`src/rtl/aer_pkg.sv`:
```
// Shared definitions for the AER dual-rail link (transmitter and receiver).
package aer_pkg;

  localparam int AER_ADDR_W  = 8;
  localparam int AER_TIMEOUT = 255;

  typedef enum logic [2:0] {
    ST_IDLE    = 3'd0,
    ST_SPACER  = 3'd1,
    ST_DRIVE   = 3'd2,
    ST_WAIT_HI = 3'd3,
    ST_RTZ     = 3'd4,
    ST_WAIT_LO = 3'd5,
    ST_DONE    = 3'd6
  } aer_state_e;

  // Dual-rail code word {one, nought} for a single data bit.
  function automatic logic [1:0] aer_rails(input logic b);
    return b ? 2'b10 : 2'b01;
  endfunction

  // States in which the link waits on the receiver and the timeout runs.
  function automatic logic aer_is_wait(input aer_state_e s);
    return (s == ST_SPACER) || (s == ST_WAIT_HI) || (s == ST_WAIT_LO);
  endfunction

endpackage

```
`src/rtl/aer_dual_rail_tx_if.sv`:
```
// Event-in / dual-rail-out bundle of the AER transmitter.
interface aer_dual_rail_tx_if #(
  parameter int ADDR_W = aer_pkg::AER_ADDR_W
);
  logic [ADDR_W-1:0] ev_addr;
  logic              ev_valid;
  logic              ev_ready;
  logic              ack;
  logic              nought;
  logic              one;
  logic              busy;
  logic              done;
  logic              err;

  // Transmitter side.
  modport master (
    input  ev_addr, ev_valid, ack,
    output ev_ready, nought, one, busy, done, err
  );

  // Upstream source plus receiver side.
  modport slave (
    output ev_addr, ev_valid, ack,
    input  ev_ready, nought, one, busy, done, err
  );
endinterface

```
`src/rtl/aer_sync2.sv`:
```
// Two-flop synchronizer for an asynchronous level input.
module aer_sync2 (
  input  logic clk,
  input  logic reset,
  input  logic d,
  output logic q
);
  logic meta;

  // Capture the asynchronous level through two flops.
  always_ff @(posedge clk) begin
    if (reset) begin
      meta <= 1'b0;
      q    <= 1'b0;
    end else begin
      meta <= d;
      q    <= meta;
    end
  end
endmodule

```
`src/rtl/aer_dual_rail_tx.sv`:
```
// AER transmitter: sends an address event MSB first over a 4-phase
// return-to-zero dual-rail link, one bit per handshake.
module aer_dual_rail_tx
  import aer_pkg::*;
#(
  parameter int ADDR_W  = AER_ADDR_W,
  parameter int TIMEOUT = AER_TIMEOUT
) (
  input logic clk,
  input logic reset,
  aer_dual_rail_tx_if.master bus
);
  localparam int CNT_W = (ADDR_W > 1) ? $clog2(ADDR_W) : 1;
  localparam int TMO_W = $clog2(TIMEOUT + 1);
  localparam logic [CNT_W-1:0] BIT_LAST = CNT_W'(ADDR_W - 1);
  localparam logic [TMO_W-1:0] TMO_LAST = TMO_W'(TIMEOUT - 1);

  aer_state_e        state, state_nx;
  logic [ADDR_W-1:0] shreg, shreg_nx;
  logic [CNT_W-1:0]  bit_cnt, bit_cnt_nx;
  logic [TMO_W-1:0]  tmo_cnt;
  logic [1:0]        rails, rails_nx;
  logic              ready, active, done_pulse, err_pulse, err_nx;
  logic              ack_s, accept, tmo_hit;

  aer_sync2 u_ack_sync (
    .clk   (clk),
    .reset (reset),
    .d     (bus.ack),
    .q     (ack_s)
  );

  assign accept  = bus.ev_valid & ready;
  // One cycle before the counter would reach TIMEOUT, so err lands TIMEOUT cycles after entry.
  assign tmo_hit = (tmo_cnt == TMO_LAST);

  // Next-state, shift register and output decode; outputs follow the next state so they stay registered.
  always_comb begin
    state_nx   = state;
    shreg_nx   = shreg;
    bit_cnt_nx = bit_cnt;
    err_nx     = 1'b0;
    case (state)
      ST_IDLE: begin
        if (accept) begin
          state_nx   = ST_SPACER;
          shreg_nx   = bus.ev_addr;
          bit_cnt_nx = BIT_LAST;
        end else begin
          state_nx = ST_IDLE;
        end
      end
      ST_SPACER: begin
        if (!ack_s) begin
          state_nx = ST_DRIVE;
        end else if (tmo_hit) begin
          state_nx = ST_IDLE;
          err_nx   = 1'b1;
        end else begin
          state_nx = ST_SPACER;
        end
      end
      ST_DRIVE: begin
        state_nx = ST_WAIT_HI;
      end
      ST_WAIT_HI: begin
        if (ack_s) begin
          state_nx = ST_RTZ;
        end else if (tmo_hit) begin
          state_nx = ST_IDLE;
          err_nx   = 1'b1;
        end else begin
          state_nx = ST_WAIT_HI;
        end
      end
      ST_RTZ: begin
        state_nx = ST_WAIT_LO;
      end
      ST_WAIT_LO: begin
        if (!ack_s) begin
          if (bit_cnt == {CNT_W{1'b0}}) begin
            state_nx = ST_DONE;
          end else begin
            state_nx   = ST_DRIVE;
            shreg_nx   = {shreg[ADDR_W-2:0], 1'b0};
            bit_cnt_nx = bit_cnt - CNT_W'(1);
          end
        end else if (tmo_hit) begin
          state_nx = ST_IDLE;
          err_nx   = 1'b1;
        end else begin
          state_nx = ST_WAIT_LO;
        end
      end
      ST_DONE: begin
        state_nx = ST_IDLE;
      end
      default: begin
        state_nx = ST_IDLE;
      end
    endcase
    // The rail is held from DRIVE through WAIT_HI; every other state is a spacer.
    if ((state_nx == ST_DRIVE) || (state_nx == ST_WAIT_HI)) begin
      rails_nx = aer_rails(shreg_nx[ADDR_W-1]);
    end else begin
      rails_nx = 2'b00;
    end
  end

  // State, datapath, timeout counter and registered outputs.
  always_ff @(posedge clk) begin
    if (reset) begin
      state      <= ST_IDLE;
      shreg      <= {ADDR_W{1'b0}};
      bit_cnt    <= {CNT_W{1'b0}};
      tmo_cnt    <= {TMO_W{1'b0}};
      rails      <= 2'b00;
      ready      <= 1'b0;
      active     <= 1'b0;
      done_pulse <= 1'b0;
      err_pulse  <= 1'b0;
    end else begin
      state      <= state_nx;
      shreg      <= shreg_nx;
      bit_cnt    <= bit_cnt_nx;
      rails      <= rails_nx;
      ready      <= (state_nx == ST_IDLE);
      active     <= (state_nx != ST_IDLE);
      done_pulse <= (state_nx == ST_DONE);
      err_pulse  <= err_nx;
      if (state_nx != state) begin
        tmo_cnt <= {TMO_W{1'b0}};
      end else if (aer_is_wait(state)) begin
        tmo_cnt <= tmo_cnt + TMO_W'(1);
      end else begin
        tmo_cnt <= {TMO_W{1'b0}};
      end
    end
  end

  assign bus.one      = rails[1];
  assign bus.nought   = rails[0];
  assign bus.ev_ready = ready;
  assign bus.busy     = active;
  assign bus.done     = done_pulse;
  assign bus.err      = err_pulse;
endmodule

```
`src/flat_wrapper.sv`:
```
// flat-port wrapper written by rule: the top's interface ports become plain ports
module aer_dual_rail_tx_flat import aer_pkg::*;
#(
  parameter int ADDR_W  = AER_ADDR_W,
  parameter int TIMEOUT = AER_TIMEOUT
)
  (clk, reset, bus_ev_addr, bus_ev_valid, bus_ack, bus_ev_ready, bus_nought, bus_one, bus_busy, bus_done, bus_err);
  aer_dual_rail_tx_if #(.ADDR_W(ADDR_W)) bus_i ();
  input logic clk;
  input logic reset;
  input wire logic [$bits(bus_i.ev_addr)-1:0] bus_ev_addr;
  input wire logic [$bits(bus_i.ev_valid)-1:0] bus_ev_valid;
  input wire logic [$bits(bus_i.ack)-1:0] bus_ack;
  output wire logic [$bits(bus_i.ev_ready)-1:0] bus_ev_ready;
  output wire logic [$bits(bus_i.nought)-1:0] bus_nought;
  output wire logic [$bits(bus_i.one)-1:0] bus_one;
  output wire logic [$bits(bus_i.busy)-1:0] bus_busy;
  output wire logic [$bits(bus_i.done)-1:0] bus_done;
  output wire logic [$bits(bus_i.err)-1:0] bus_err;
  assign bus_i.ev_addr = bus_ev_addr;
  assign bus_i.ev_valid = bus_ev_valid;
  assign bus_i.ack = bus_ack;
  assign bus_ev_ready = bus_i.ev_ready;
  assign bus_nought = bus_i.nought;
  assign bus_one = bus_i.one;
  assign bus_busy = bus_i.busy;
  assign bus_done = bus_i.done;
  assign bus_err = bus_i.err;
  aer_dual_rail_tx #(.ADDR_W(ADDR_W), .TIMEOUT(TIMEOUT)) u_core (.clk(clk), .reset(reset), .bus(bus_i));
endmodule
```
`config.mk`:
```
export PLATFORM = asap7
export DESIGN_NAME = aer_dual_rail_tx_flat
export DESIGN_NICKNAME = d
export VERILOG_FILES = /design/src/rtl/aer_pkg.sv /design/src/rtl/aer_dual_rail_tx_if.sv /design/src/rtl/aer_sync2.sv /design/src/rtl/aer_dual_rail_tx.sv /design/src/flat_wrapper.sv
export SDC_FILE = /design/constraint.sdc
export NUM_CORES = 1
export LEC_CHECK = 0
export ABC_AREA = 1
export BUFFER_PORTS_ARGS = -buffer_cell BUFx4_ASAP7_75t_R
export CAP_MARGIN = 5
export CORE_ASPECT_RATIO = 1.25
export CORE_MARGIN = 2
export CORE_UTILIZATION = 46
export CORNER = TC
export CTS_CLUSTER_DIAMETER = 50
export DETAILED_ROUTE_END_ITERATION = 16
export PLACE_DENSITY = 0.69
export SYNTH_ARGS = -nofsm -noshare
export SYNTH_HDL_FRONTEND = slang
export SYNTH_HIERARCHICAL = 1
export SYNTH_MINIMUM_KEEP_SIZE = 0
export SYNTH_SLANG_ARGS = --single-unit
```
`constraint.sdc`:
```
# times in ps, capacitances in fF
create_clock -name clk -period 260 [get_ports clk]
set_input_delay 26 -clock clk [delete_from_list [all_inputs] [get_ports clk]]
set_output_delay 26 -clock clk [all_outputs]
set_load 1 [all_outputs]
```
=== Word-level counts from Yosys, hierarchy flattened ===
Index checks and enable logic that the tools add are counted.
W data, S select, Z words.

* Bits of input ports: 12
* Output and inout bits: 6
* Bits in registers: 30
* Memories kept: 0
* Memory bits (read-only): 0
* Latch bits: 0
* RAM bits: 0

* Multipliers: 0
* Reductions and logical operators: 12
* Mux-type cells: 22
* $add $sub $neg: 2
* Bitwise gates (word level): 3
* Equal/unequal tests: 13
* Divide/modulo/power cells: 0
* Shifts and indexed selects: 0
* $lt $le $gt $ge: 0

{| class="wikitable"
|+ Operators by type and width
! cell !! number
|-
| $mux W3 || 8
|-
| $mux W8 || 3
|-
| $pmux W3 S6 || 1
|-
| $pmux W8 S2 || 1
|-
| $eq A3 B2 Y1 const B || 4
|-
| $eq A3 B3 Y1 const B || 3
|-
| $logic_not A3 Y1 || 3
|-
| $add A8 B1 Y8 const B || 1
|-
| $eq A8 B8 Y1 const B || 1
|-
| $pmux W3 S2 || 1
|-
| $mux W1 || 5
|-
| $mux W2 || 2
|-
| $ne A2 B2 Y1 const B || 2
|-
| $reduce_and A4 Y1 || 1
|-
| $reduce_or A2 Y1 || 2
|-
| $eq A3 B1 Y1 const B || 1
|-
| $logic_or A1 B1 Y1 || 3
|-
| $ne A3 B3 Y1 || 1
|-
| $reduce_bool A3 Y1 || 1
|-
| $reduce_or A3 Y1 || 1
|-
| $sub A3 B1 Y3 const B || 1
|-
| $ne A2 B1 Y1 const B || 1
|-
| $not A1 Y1 || 2
|-
| $pmux W1 S2 || 1
|-
| other kinds (2) || 2
|}

=== Logic depth before layout (Yosys ltp) ===
Gate-level depths: netlist (run 1).

* Word-level depth: 8
* Gate-level depth with buffers: 9
* Mapped depth without buffers: 9

=== By module ===
The synthesis (run 1) kept the hierarchy.

{| class="wikitable"
|+ Modules (own cells, without submodules)
! module !! cells each !! area an instance (um2) !! instances
|-
| aer_dual_rail_tx || 173 || 21.637 || 1
|-
| aer_sync2 || 6 || 0.977 || 1
|}

=== Worst setup path before layout (run 1) ===
No wires, ideal clock.

* Path type: register to register
* From: register u_core.state[1]
* To: register u_core.bit_cnt[0]
* Slack: 0.7 ps
* Cell stages (with the launch flop): 9
* Arrival: 237.8 ps
* Clock period less this slack: 259.3 ps
* Data required time: 238.5 ps
* Setup time: 21.5 ps
* Cells stage by stage: DFFHQNx1 > INVx4 > OR3x2 > INVx3 > NAND2x1 > NAND2x2 > INVx5 > AO21x1 > AOI21x1

* Longest elaborated chain between the ends: 3
* Elaborated cells on any way between the ends: 8
* Those cells by class: eq/ne (4); mux (1); reduce/logical (3)

{| class="wikitable"
|+ RTL lines
! what !! line !! RTL
|-
| start: declaration || aer_dual_rail_tx.sv:18 || <nowiki>aer_state_e state, state_nx;</nowiki>
|-
| start signal: assignment || aer_dual_rail_tx.sv:123 || <nowiki>state <= state_nx;</nowiki>
|-
| $eq A3 B3 Y1 or $logic_not A3 Y1 (tied branches) || aer_dual_rail_tx.sv:43 || <nowiki>case (state)</nowiki>
|-
| $ne A2 B2 Y1 (no line), or another cell as far along || n/a ||
|-
| $reduce_and A4 Y1 (no line) || n/a ||
|-
| end signal: assignment || aer_dual_rail_tx.sv:115 || <nowiki>bit_cnt <= {CNT_W{1'b0}};</nowiki>
|-
| end signal: assignment || aer_dual_rail_tx.sv:125 || <nowiki>bit_cnt <= bit_cnt_nx;</nowiki>
|-
| end: declaration || aer_dual_rail_tx.sv:20 || <nowiki>logic [CNT_W-1:0] bit_cnt, bit_cnt_nx;</nowiki>
|}

Several ways; a longest one is shown, not always the timed one.
A chain may end at the register's enable or synchronous reset.

=== Final worst setup path (run 1) ===
* From: register u_core.state[0]
* To: register u_core.tmo_cnt[3]

* Longest elaborated chain between the ends: 5
* Elaborated cells on any way between the ends: 12
* Those cells by class: eq/ne (6); mux (1); bitwise (1); reduce/logical (4)

{| class="wikitable"
|+ RTL lines
! what !! line !! RTL
|-
| parallel branches: the longest is 4 deep, another holds $pmux W3 S6 || n/a ||
|-
| $reduce_or A3 Y1 (no line) * || n/a ||
|-
| end signal: assignment || aer_dual_rail_tx.sv:116 || <nowiki>tmo_cnt <= {TMO_W{1'b0}};</nowiki>
|-
| end signal: assignment || aer_dual_rail_tx.sv:132 || <nowiki>tmo_cnt <= {TMO_W{1'b0}};</nowiki>
|-
| end signal: assignment || aer_dual_rail_tx.sv:134 || <nowiki>tmo_cnt <= tmo_cnt + TMO_W'(1);</nowiki>
|-
| end: declaration || aer_dual_rail_tx.sv:21 || <nowiki>logic [TMO_W-1:0] tmo_cnt;</nowiki>
|}

Every way passes the cells marked *.

==> run summary, run 1 <==
The placeable core region is 46.9 um^2, and the final weighted congestion of routability-driven global placement is 0.502. Setup repair after global routing could not meet its margin everywhere. Summing all multi-input logic gate instances after layout gives 11.8 um^2. In this run the static leakage power is 27.4 nW.

The worst hold path class is primary input to flip-flop. The starting density of the core is 0.482. Main flop type after synthesis: DFFHQNx1_ASAP7_75t_R. Walking the worst path, the cells encountered are INVx2 > AND4x2 > AOI21x1 > NAND3x1 > OAI21x1 > BUFx6f > NOR2x1. The clock tree root driver cell is BUFx2_ASAP7_75t_R.

For the worst-case clock skew, the log shows 4.43 ps. The cell area that synthesis handed to floorplanning was 22.6 um^2. The logs give 3.47 ps for the post-route worst hold slack and 0.440 for the relative contribution of sequential cells to total power.

The setup total negative slack is 0 ps. Derived from the worst setup path, the maximum achievable clock frequency is 3900 MHz. The logs give 0 for the max-slew violation count and 363 um for the sum of routed wire length over all layers. The critical path contains buffers and inverters numbering 2 combined.

The proportion of total power due to net switching works out to 0.312. Combinational share of power: 0.291. In the post-synthesis netlist, the cell with the most instances is DFFHQNx1_ASAP7_75t_R. From bottom edge to top edge, the die measures 11.8 um.

The worst setup path is captured at a flip-flop. The maximum number of pins on one net before global-route repair was 16; the post-route clock period utilization was 0.987. Wire segments on M4 add up to 28 um in the final route.

Sequential cell area fraction in the yosys report: 0.387. The startpoint identified for the worst register-to-register timing path is u_core/state[0]. The placement row count is 28. In this run the worst setup path begins at u_core/state[0]. The beginning of the worst hold path is bus_ev_addr[5]. Summed over all layers, the global routing overflow is 0. Measured along the x axis, the die boundary spans 10.3 um. Data on the critical path is required at its endpoint by 298 ps. Synthesis handed over a netlist of 179 instances. Power spread over the standard cell area amounts to 13000 nW/um^2.

The number of vias after detailed routing is 1491, and the maximum fanout encountered on the critical timing path is 8. By count the netlist is led by DFFHQNx1_ASAP7_75t_R (30), INVx1_ASAP7_75t_R (29), NOR2x1_ASAP7_75t_R (22). The detailed-route vias per instance was 5.31.

After filler insertion, the fill cell instance count of the layout stands at 244. Across the whole layout, storage elements account for 8.78 um^2. The design draws 376 uW. The buffer depth of the longest clock path is 2, and the arrival time of data at the critical path endpoint is 294 ps. The run gives 34 as the warning count from the yosys run. For the routed length on M3, the log shows 182 um. In the post-synthesis netlist, the biggest area contributors are DFFHQNx1_ASAP7_75t_R (39%), NOR2x1_ASAP7_75t_R (8.5%), AOI21x1_ASAP7_75t_R (8.3%). Compared with the post-synthesis result, the final layout area differs by 27.4%.

The clock-pin slew of the registers on the worst-case setup and hold paths was 31 ps. The cell family contributing the most delay on the critical path is simple AND/OR/NAND/NOR gates. Dividing the detail-routed wire length by the instance count gives 1.29 um. The critical path class is flip-flop to flip-flop. The TritonCTS sink count was 30; the share of cells above drive strength 1 was 0.378. CTS built an H-tree with a depth of 2. The net count of the finished layout is 236. Share of the synthesized area in the top cell type: 0.387. The largest individual stage delay along the critical path comes from the cell DFFHQNx1_ASAP7_75t_R. In the routed design, unresolved DRC markers number 0.

The first routing iteration left 16 violations. The run finished with clean final reports. HPWL reported at the end of detailed placement: 299 um. For the pin with the worst max-slew slack, the measured transition is 65.8 ps. The number of clock buffers added by TritonCTS is 5.

Once detail routing completed, the nets flagged for antenna violations numbered 0. The synthesized netlist contains 31 unique library cells. The number of buffers inserted by port buffering came out at 17.

The power dissipated by switching net loads came out at 117 uW. TritonCTS built the clock tree. Setup violations remaining at the end of the flow were counted as 0. The via count of the first global-routing pass was 1465; the total iterations of the first detailed-routing run was 2. The tools report the share of the core filled with cells as 0.614. Wire length on M2: 141 um. Net count of the mapped netlist: 191. The total count of hold-check failures in the final report was 0; the number of flip-flops and latches in the synthesized netlist was 30. The worst max-slew margin expressed relative to the limit is 0.794, and the setup slack of the most critical reg-to-reg path is 3 ps. The clock insertion delay at the later pin of the skew report was 50 ps; the shortest period the worst path allows was 257 ps. The tools report the antenna cell count as 0. A synthesized cell averages 0.126 um^2.

The fraction of registers with async set/reset was 0. During I/O placement, the number of pins put on the boundary was 18. The run gives 3.28 mV as the peak supply drop. The biggest area contributor in the post-synthesis netlist is DFFHQNx1_ASAP7_75t_R. The internal power is 259 uW. Total routing resource utilization after global routing: 0.0402.

The maximum cell stage delay along the critical path came out at 75 ps. The first global-routing pass estimated 638 um of wire. The worst setup path is launched from a flip-flop.

Clock group share of total power: 0.269. The logs give 0 for the count of maximum capacitance violations and 122 um^2 for the floorplan die area.
## sequential cells by signal, summed over array words and instances, names as in the netlist, 2 cells and up
signal	flops
u_core/bit_cnt	3
u_core/shreg	8
u_core/tmo_cnt	8
u_core/rails	2
u_core/state	3
## layout make-up
| type | instances | area share |
|---|---|---|
| clock inverter | 1 | 0.00253 |
| sequential | 30 | 0.305 |
| clock buffer | 7 | 0.0268 |
| tap | 56 | 0.0567 |
| timing repair buffer | 43 | 0.141 |
| inverter | 34 | 0.0577 |
| multi-input combinational | 110 | 0.411 |
## worst register-to-register path: cells and delay by family (launching register included)
family	cells	stage delay [ps]
buffers and inverters	2	52
AO/OA/AOI/OAI	2	35
AND/OR/NAND/NOR	3	82
flip-flops	1	75
## layout by cell type (no fill, tap or decap), types with 3 or more instances in the layout
| master | synthesis | routed |
|---|---|---|
| AND4x2_ASAP7_75t_R | 4 | 4 |
| AO21x1_ASAP7_75t_R | 3 | 3 |
| NAND2x1_ASAP7_75t_R | 20 | 18 |
| BUFx4_ASAP7_75t_R | 0 | 17 |
| AOI22x1_ASAP7_75t_R | 7 | 7 |
| INVx1_ASAP7_75t_R | 29 | 28 |
| AND3x1_ASAP7_75t_R | 8 | 8 |
| XNOR2x2_ASAP7_75t_R | 4 | 4 |
| NOR3x1_ASAP7_75t_R | 3 | 3 |
| BUFx3_ASAP7_75t_R | 1 | 16 |
| BUFx2_ASAP7_75t_R | 2 | 12 |
| OAI21x1_ASAP7_75t_R | 3 | 3 |
| INVx2_ASAP7_75t_R | 2 | 3 |
| DFFHQNx1_ASAP7_75t_R | 30 | 28 |
| AND2x2_ASAP7_75t_R | 5 | 5 |
| NOR2x1_ASAP7_75t_R | 22 | 22 |
| NAND2x2_ASAP7_75t_R | 1 | 3 |
| AOI21x1_ASAP7_75t_R | 16 | 16 |
## per-layer routing
metal	part of all wire	track usage
M2	0.39	0.0786
M3	0.50	0.0837
M4	0.077	0.0197
M5	0.030	0.0134
M6	0	0
M7	0	0
## stage by stage
step                area, um^2  instances  setup slack (ps)
global placement          26.9        263             -3.52
global route              28.8        281             -7.14
detailed placement        26.9        263             -6.89
CTS                       28.2        274              3.36
finish                    28.8        281              3.46
floorplan                 22.6        179             0.670
## path summary, 6_finish.rpt
check | to | cells past startpoint
setup / recovery | u_core/tmo_cnt[3] | 7
hold / removal | u_core/shreg[5] | 3
setup reg to reg | u_core/tmo_cnt[3] | 7
hold reg to reg | u_core/u_ack_sync/q | 1
## kinds of logic after synthesis
family / synth area share
buffers and inverters: 0.0948
flip-flops: 0.387
XOR/XNOR: 0.0426
AND/OR/NAND/NOR: 0.302
AO/OA/AOI/OAI: 0.174
## power by group through the flow
stage	Combinational [mW]	Clock, mW	Sequential, mW
2_1_floorplan	0.0743	0	0.171
3_3_place_gp	0.100	0	0.170
3_5_place_dp	0.101	0	0.171
4_1_cts	0.104	0.103	0.165
5_1_grt	0.115	0.107	0.166
6_report	0.109	0.101	0.165
## repair_timing
action	in CTS	in global routing
hold buffers	2	5
endpoints found under the hold margin	2	5
resized for setup	4	2
pin swaps	1	0
setup buffers	1	2
endpoints found under the setup margin	11	14
No activity file was read; power rests on OpenSTA's default activity.
==> run 2: changes to the inputs <==
--- a/config.mk
+++ b/config.mk
@@ -15,6 +15,7 @@
 export CTS_CLUSTER_DIAMETER = 50
 export DETAILED_ROUTE_END_ITERATION = 16
 export PLACE_DENSITY = 0.69
+export SETUP_SLACK_MARGIN = 20.0
 export SYNTH_ARGS = -nofsm -noshare
 export SYNTH_HDL_FRONTEND = slang
 export SYNTH_HIERARCHICAL = 1
==> run summary, run 2 (synthesis gave the netlist of run 1 again) <==
The number of clock buffers inserted by TritonCTS came out at 5. IR analysis of the VDD net gives a maximum drop of 2.84 mV. Actual transition at the worst max-transition pin: 87.1 ps. STA classifies the critical path endpoint as a flip-flop. Count of antenna-violating nets left after detailed routing: 0. CTS saw 30 sinks.

Among cell families on the critical path, the largest total delay comes from simple AND/OR/NAND/NOR gates. The root buffer cell chosen for the clock tree is BUFx2_ASAP7_75t_R. The slowest cell on the critical path is DFFHQNx2_ASAP7_75t_R. Highest achievable clock rate: 3890 MHz. At the worst endpoint, the arrival time is 292 ps.

18 I/O pins were placed. Relative contribution of sequential cells to total power: 0.445. The share of cells above drive strength 1 works out to 0.419. The startpoint of the worst-slack reg-to-reg timing path is u_core/state[0]. Setup slack closes at 3.00 ps. The shortest period the worst path allows is 257 ps. Entering global routing, the biggest net connects 16 pins.

The starting density of the core is 0.482. Walking the worst path, the cells encountered are INVx3 > AND4x2 > AOI21x1 > NAND3x1 > OAI21x1 > NOR2x1. In the final layout, the registers with the most flip-flops are u_core/shreg: 8 flops, u_core/tmo_cnt: 8 flops. The buffering stage count on the worst path with inverters included works out to 1. In the detailed route, the total length drawn on M3 is 225 um. The tightest hold path in the finished design has a slack of 2.35 ps.

At the end of routability-driven placement, the weighted congestion stood at 0.540. Number of placed instances, taps included: 259. The tools report the total design power as 373 uW. After detailed routing, the number of remaining DRC violations is 0.

Dividing total power by cell area gives a power density of 12700 nW/um^2. In the layout the commonest cells are DFFHQNx1_ASAP7_75t_R (27), INVx1_ASAP7_75t_R (26), NOR2x1_ASAP7_75t_R (22). For this design the static power due to leakage is 28.7 nW. Setup violations remaining at the end of the flow were counted as 0. The logs give 670 um for the global-route wire length before repair and 12 for the first-iteration detailed-routing DRC count. The total overflow left after global routing is 0.

The path class of the tightest hold or removal check is primary input to flip-flop. Setup repair after global routing could not meet its margin everywhere. The max-slew violation count is 0, and the placeable core region is 46.9 um^2. The logs give 0 for the total count of hold-check failures in the final report and 122 uW for the power dissipated by switching net loads.

For the final net count, the log shows 233. Cell internal power was estimated by the tool at 251 uW. In this run the tool buffered the top-level ports with 17 buffer cells.

In this run the vertical extent of the chip is 11.8 um. The tools report the post-route non-filler standard cell count as 278. The maximum fanout encountered on the critical timing path came out at 8. The detailed-route vias per instance was 5.51.

The tools report the wire length on M2 as 141 um. On the final layout, the worst clock skew is 4.13 ps. The worst setup path is launched from a flip-flop. The clock insertion delay at the later pin of the skew report is 50 ps, and the post-route clock period utilization is 0.988.

The run gives 0.728 as the worst max-slew margin expressed relative to the limit. For this run, the detailed router's first-pass iteration total came to 2. After detailed routing, the M4 layer carries 31 um of wire.

In this design, the stage delay of the slowest critical-path cell is 79 ps. The H-tree was split into 2 levels. The sum of routed wire length over all layers is 409 um, and the clock group share of total power is 0.231. The beginning of the worst hold path was bus_ev_addr[0]. The run finished with clean final reports. The tools report the placement row count as 28. The detailed-route wire length per cell was 1.47 um; the number of vias after detailed routing was 1531.

TritonCTS built the clock tree. The count of maximum capacitance violations came out at 0. The total routing resource utilization after global routing is 0.0423, and the HPWL reported at the end of detailed placement is 315 um. Buffer depth of the longest clock path: 2.

The most critical setup path has its startpoint at u_core/state[0]. The setup path with the least slack is of type flip-flop to flip-flop. The share of the core filled with cells was 0.625; the antenna cell count was 0. Relative to the synthesized area, the layout overhead comes to 29.7%. The width of the chip works out to 10.3 um. The library cell used most frequently in the layout, excluding fill and tap cells, is DFFHQNx1_ASAP7_75t_R.

The die covers 122 um^2. The combinational share of power was 0.324; the worst slack at placement was 2.41 ps. The via count of the first global-routing pass was 1564. The endpoint required time on the critical path was 295 ps; the clock-pin slew of the registers on the worst-case setup and hold paths was 29 ps. Proportion of total power due to net switching: 0.326.
run 2: cell types whose count changed in the layout (fill, tap and decap cells not counted), sizes merged:
cell	previous run	this run
INV	35	34
BUF	50	48
run 2: final timing paths:
check,endpoint,slack [ps],cells after the start
setup / recovery,u_core/tmo_cnt[7],3,6
hold / removal,u_core/shreg[0],2,3
setup reg to reg,u_core/tmo_cnt[7],3,6
hold reg to reg,u_core/u_ack_sync/q,54,1
run 2: worst min-delay path: cells and delay by family:
kind | cells | cell delay (ps)
AND/OR/NAND/NOR | 1 | 9
buffers and inverters | 1 | 22
AO/OA/AOI/OAI | 1 | 11
run 2: routing by layer:
| metal | track usage | vias up | part of all wire |
|---|---|---|---|
| M3 | 0.0969 | 39 | 0.55 |
| M1 | - | 647 | - |
| M7 | 0 | - | 0 |
| M4 | 0.0236 | 13 | 0.076 |
| M2 | 0.0712 | 832 | 0.34 |
| M6 | 0 | 0 | 0 |
| M5 | 0.0130 | 0 | 0.024 |
run 2: per-stage QoR:
| stage | TNS (ps) | instance area, um^2 |
|---|---|---|
| 2_1_floorplan | 0 | 22.8 |
| 3_3_place_gp | 0 | 26.9 |
| 3_5_place_dp | 0 | 26.9 |
| 4_1_cts | 0 | 28.4 |
| 5_1_grt | -24.9 | 29.3 |
| 6_report | 0 | 29.3 |
run 2: final cells by class:
type                    instances  area, um^2
multi-input cells             110        12.4
well taps                      56        1.63
repair buffers                 40        4.02
fillers                       268        17.6
clock buffers                   8       0.714
flip-flops and latches         30        8.79
inverters                      34        1.74
run 2: what timing repair did:
action,4_1_cts,5_1_grt
resized for setup,7,10
pin swaps,8,8
hold buffers,1,0
endpoints found under the setup margin,22,23
endpoints found under the hold margin,1,0
setup buffers,6,4
run 2: power by group through the flow:
stage | clock network, mW | registers [mW] | logic, mW
3_5_place_dp | 0 | 0.172 | 0.105
3_3_place_gp | 0 | 0.172 | 0.103
5_1_grt | 0.0919 | 0.167 | 0.126
6_report | 0.0861 | 0.166 | 0.121
2_1_floorplan | 0 | 0.172 | 0.0759
4_1_cts | 0.0878 | 0.166 | 0.112
==> run 3: changes to the inputs <==
--- a/config.mk
+++ b/config.mk
@@ -5,7 +5,7 @@
 export SDC_FILE = /design/constraint.sdc
 export NUM_CORES = 1
 export LEC_CHECK = 0
-export ABC_AREA = 1
+export ABC_AREA = 0
 export BUFFER_PORTS_ARGS = -buffer_cell BUFx4_ASAP7_75t_R
 export CAP_MARGIN = 5
 export CORE_ASPECT_RATIO = 1.25
@@ -14,7 +14,7 @@
 export CORNER = TC
 export CTS_CLUSTER_DIAMETER = 50
 export DETAILED_ROUTE_END_ITERATION = 16
-export PLACE_DENSITY = 0.69
+export PLACE_DENSITY = 0.7
 export SETUP_SLACK_MARGIN = 20.0
 export SYNTH_ARGS = -nofsm -noshare
 export SYNTH_HDL_FRONTEND = slang
==> run summary, run 3 <==
Clock latency on the worst-skew pair, taken at its later pin, is 51 ps. The synthesized design contains 30 register bits. Of all cell types, the one taking the most synthesized area is DFFHQNx1_ASAP7_75t_R. The flow ran to the end, and the final reports show no timing, DRC or antenna violations. STA classifies the critical path endpoint as a flip-flop.

The final layout contains routed wiring with a total length of 376 um. Cell count after synthesis: 151. In the routed layout, each cell is associated on average with a via count of 5.61. The width of the chip is 9.84 um. Max-cap violations in this run came to 0.

The tools report the maximum number of pins on one net before global-route repair as 15. The first routing iteration left 14 violations. The post-route clock period utilization was 0.995; the placement row count was 26.

The critical path runs through a total of 6 cells. The share of the synthesized area in the top cell type came out at 0.447. The region available for standard cell placement spans 40.6 um^2. For this design the static power due to leakage is 27.3 nW.

In this run the worst hold path is classified as primary input to flip-flop. The run gives 0.654 as the share of the core filled with cells. For the total iterations of the first detailed-routing run, the log shows 2.

Data on the critical path is required at its endpoint by 299 ps. TritonCTS built the clock tree. Worst max-slew margin expressed relative to the limit: 0.853. The number of clock buffers added by TritonCTS is 5. For the HPWL reported at the end of detailed placement, the log shows 279 um. Global routing finished with a remaining overflow of 0. STA puts the critical path data arrival time at 298 ps. The number of different library cells used by synthesis comes to 28. The shortest period the worst path allows was 259 ps; the buffering stage count on the worst path with inverters included was 1. Main flop type after synthesis: DFFHQNx1_ASAP7_75t_R. The largest single stage delay on the critical path is 65 ps. The floorplan step defined a die boundary enclosing 111 um^2. For this design the ratio of total power to cell area is 18600 nW/um^2. For the total count of hold-check failures in the final report, the log shows 0. The number of cells on the worst reg-to-reg path is 6, and the worst-case clock skew is 5.07 ps. Count of final setup violators: 0. The cell family contributing the most delay on the critical path is simple AND/OR/NAND/NOR gates. Sorting the synthesized cells by how often they occur yields DFFHQNx1_ASAP7_75t_R (30), INVx1_ASAP7_75t_R (26). The logs give 197 um for the routed length on M3 and 0.447 for the sequential cell area fraction in the yosys report. The floorplan step set the die height to 11.3 um. The finished layout holds 252 standard cells, fillers aside. The repair_antennas step left the layout with diodes totalling 0. In this run the worst path has a maximum fanout of 7. In the routed design, unresolved DRC markers number 0.

The layout overhead on the synthesized area is 35.5%, and the fraction of registers with async set/reset is 0. For this run, the number of Yosys warnings is 34. In this run, placement finished with an instance count of 234. For this design, the slowest cell found on the critical path is OR5x1_ASAP7_75t_R. After synthesis, the cell types taking the most area are DFFHQNx1_ASAP7_75t_R (45%), INVx1_ASAP7_75t_R (5.8%), OA22x2_ASAP7_75t_R (5.2%). The cell count of the worst hold path was 2.

STA classifies the critical path startpoint as a flip-flop. Clock-pin slew was measured on the worst setup and hold paths at 32 ps. The first global-routing pass estimated 620 um of wire. Once detail routing completed, the nets flagged for antenna violations numbered 0.

Setup repair after global routing could not meet its margin everywhere. Walking the worst path, the cells encountered are AND3x1 > OR5x1 > BUFx6f > OA22x2 > OAI21x1 > AND3x2. 18 I/O pins were placed. The total routing resource utilization after global routing is 0.0427. The cell area that synthesis handed to floorplanning was 19.6 um^2.

Dividing the detail-routed wire length by the instance count gives 1.49 um. In this run the number of H-tree levels came out at 2. The tree built by TritonCTS fans out to 30 sinks.

Derived from the worst setup path, the maximum achievable clock frequency is 3860 MHz. A synthesized cell averages 0.130 um^2. In the layout the commonest cells are DFFHQNx1_ASAP7_75t_R (30), INVx1_ASAP7_75t_R (25), BUFx3_ASAP7_75t_R (24). The logs give 1425 for the via count of the first global-routing pass and 211 for the final net count. IR analysis of the VDD net gives a maximum drop of 9.32 mV. Wire segments on M4 add up to 30 um in the final route.

The largest registers in the layout are u_core/shreg: 8 flops, u_core/tmo_cnt: 8 flops. The detailed router put a total of 134 um of wire on M2. Clock tree synthesis selected as its root buffer the cell BUFx2_ASAP7_75t_R. The run gives 2 as the buffer depth of the longest clock path.

By instance count, the leading cell after synthesis is DFFHQNx1_ASAP7_75t_R. The logs give 1414 for the number of vias after detailed routing and 0.503 for the final weighted congestion of routability-driven global placement. The number of buffers inserted by port buffering was 17; the share of cells above drive strength 1 was 0.490. The most frequent standard cell in the layout excluding fill and tap cells is DFFHQNx1_ASAP7_75t_R.

The actual transition at the worst max-transition pin came out at 47.0 ps. Critical path class: flip-flop to flip-flop. When the netlist entered floorplanning its net count stood at 163. The run gives 493 uW as the total design power. The max-slew violation count came out at 0.

The tools report the starting density of the core as 0.483.
[run 3: cell count changes in the layout (fill, tap and decap cells not counted), sizes merged, moves of 5 or more]
cell,before,now
NAND2,21,5
INV,34,27
BUF,48,54
AND2,5,10
AOI21,16,5
NOR2,24,9
OA21,2,9
OA22,0,7
AOI22,7,0
[run 3: area by class of cell]
cell class / instances / area (um^2)
flip-flops and latches: 30 / 8.75
well taps: 52 / 1.52
clock buffers: 8 / 1.12
multi-input cells: 89 / 9.45
fillers: 207 / 14.0
repair buffers: 46 / 4.49
inverters: 27 / 1.21
[run 3: worst reg2reg max path: cells and delay by family (launching register included)]
kind | cells | stage delay, ps
buf+inv | 1 | 30
flops | 1 | 59
compound gates | 2 | 40
simple gates | 3 | 118
[run 3: final timing paths]
kind                               start                  end  slack [ps]
setup / recovery       u_core/bit_cnt[0]      u_core/rails[1]           1
setup reg to reg       u_core/bit_cnt[0]      u_core/rails[1]           1
hold / removal                     reset      u_core/bus.busy           5
hold reg to reg   u_core/u_ack_sync/meta  u_core/u_ack_sync/q          50
[run 3: cells by family after synthesis]
family                 after synthesis  synth area share
buffers and inverters               32            0.0804
flip-flops                          30             0.447
XOR/XNOR                             3            0.0246
AO/OA/AOI/OAI                       32             0.191
AND/OR/NAND/NOR                     54             0.258
[run 3: layer usage]
metal	global-route usage	part of all wire	up-vias
M1	-	-	599
M2	0.0836	0.36	725
M3	0.0892	0.52	75
M4	0.0177	0.080	15
M5	0.0165	0.035	0
M6	0	0	0
M7	0	0	-
[run 3: metrics by stage]
step	worst slack [ps]	TNS, ps	instance area [um^2]	hold slack (ps)
2_1_floorplan	-4.24	-12.7	19.7	21.5
3_3_place_gp	-2.89	-8.63	24.2	49.8
3_5_place_dp	-8.13	-22.7	24.2	50.2
4_1_cts	5.78	0	26.2	2.82
5_1_grt	-5.27	-13.3	26.5	1.43
6_report	1.21	0	26.5	4.77
[run 3: timing repair]
item                                    4_1_cts  5_1_grt
hold buffers                                  1        0
endpoints found under the hold margin         1        0
setup buffers                                 6        3
resized for setup                             4        2
endpoints found under the setup margin       23       23
pin swaps                                     9       11
[run 3: power breakdown]
group	switching (mW)	leakage [nW]	internal [mW]
clock network	0.0484	1.50	0.0806
logic	0.0769	19.2	0.105
registers	0.0114	6.64	0.171
total	0.137	27.3	0.357
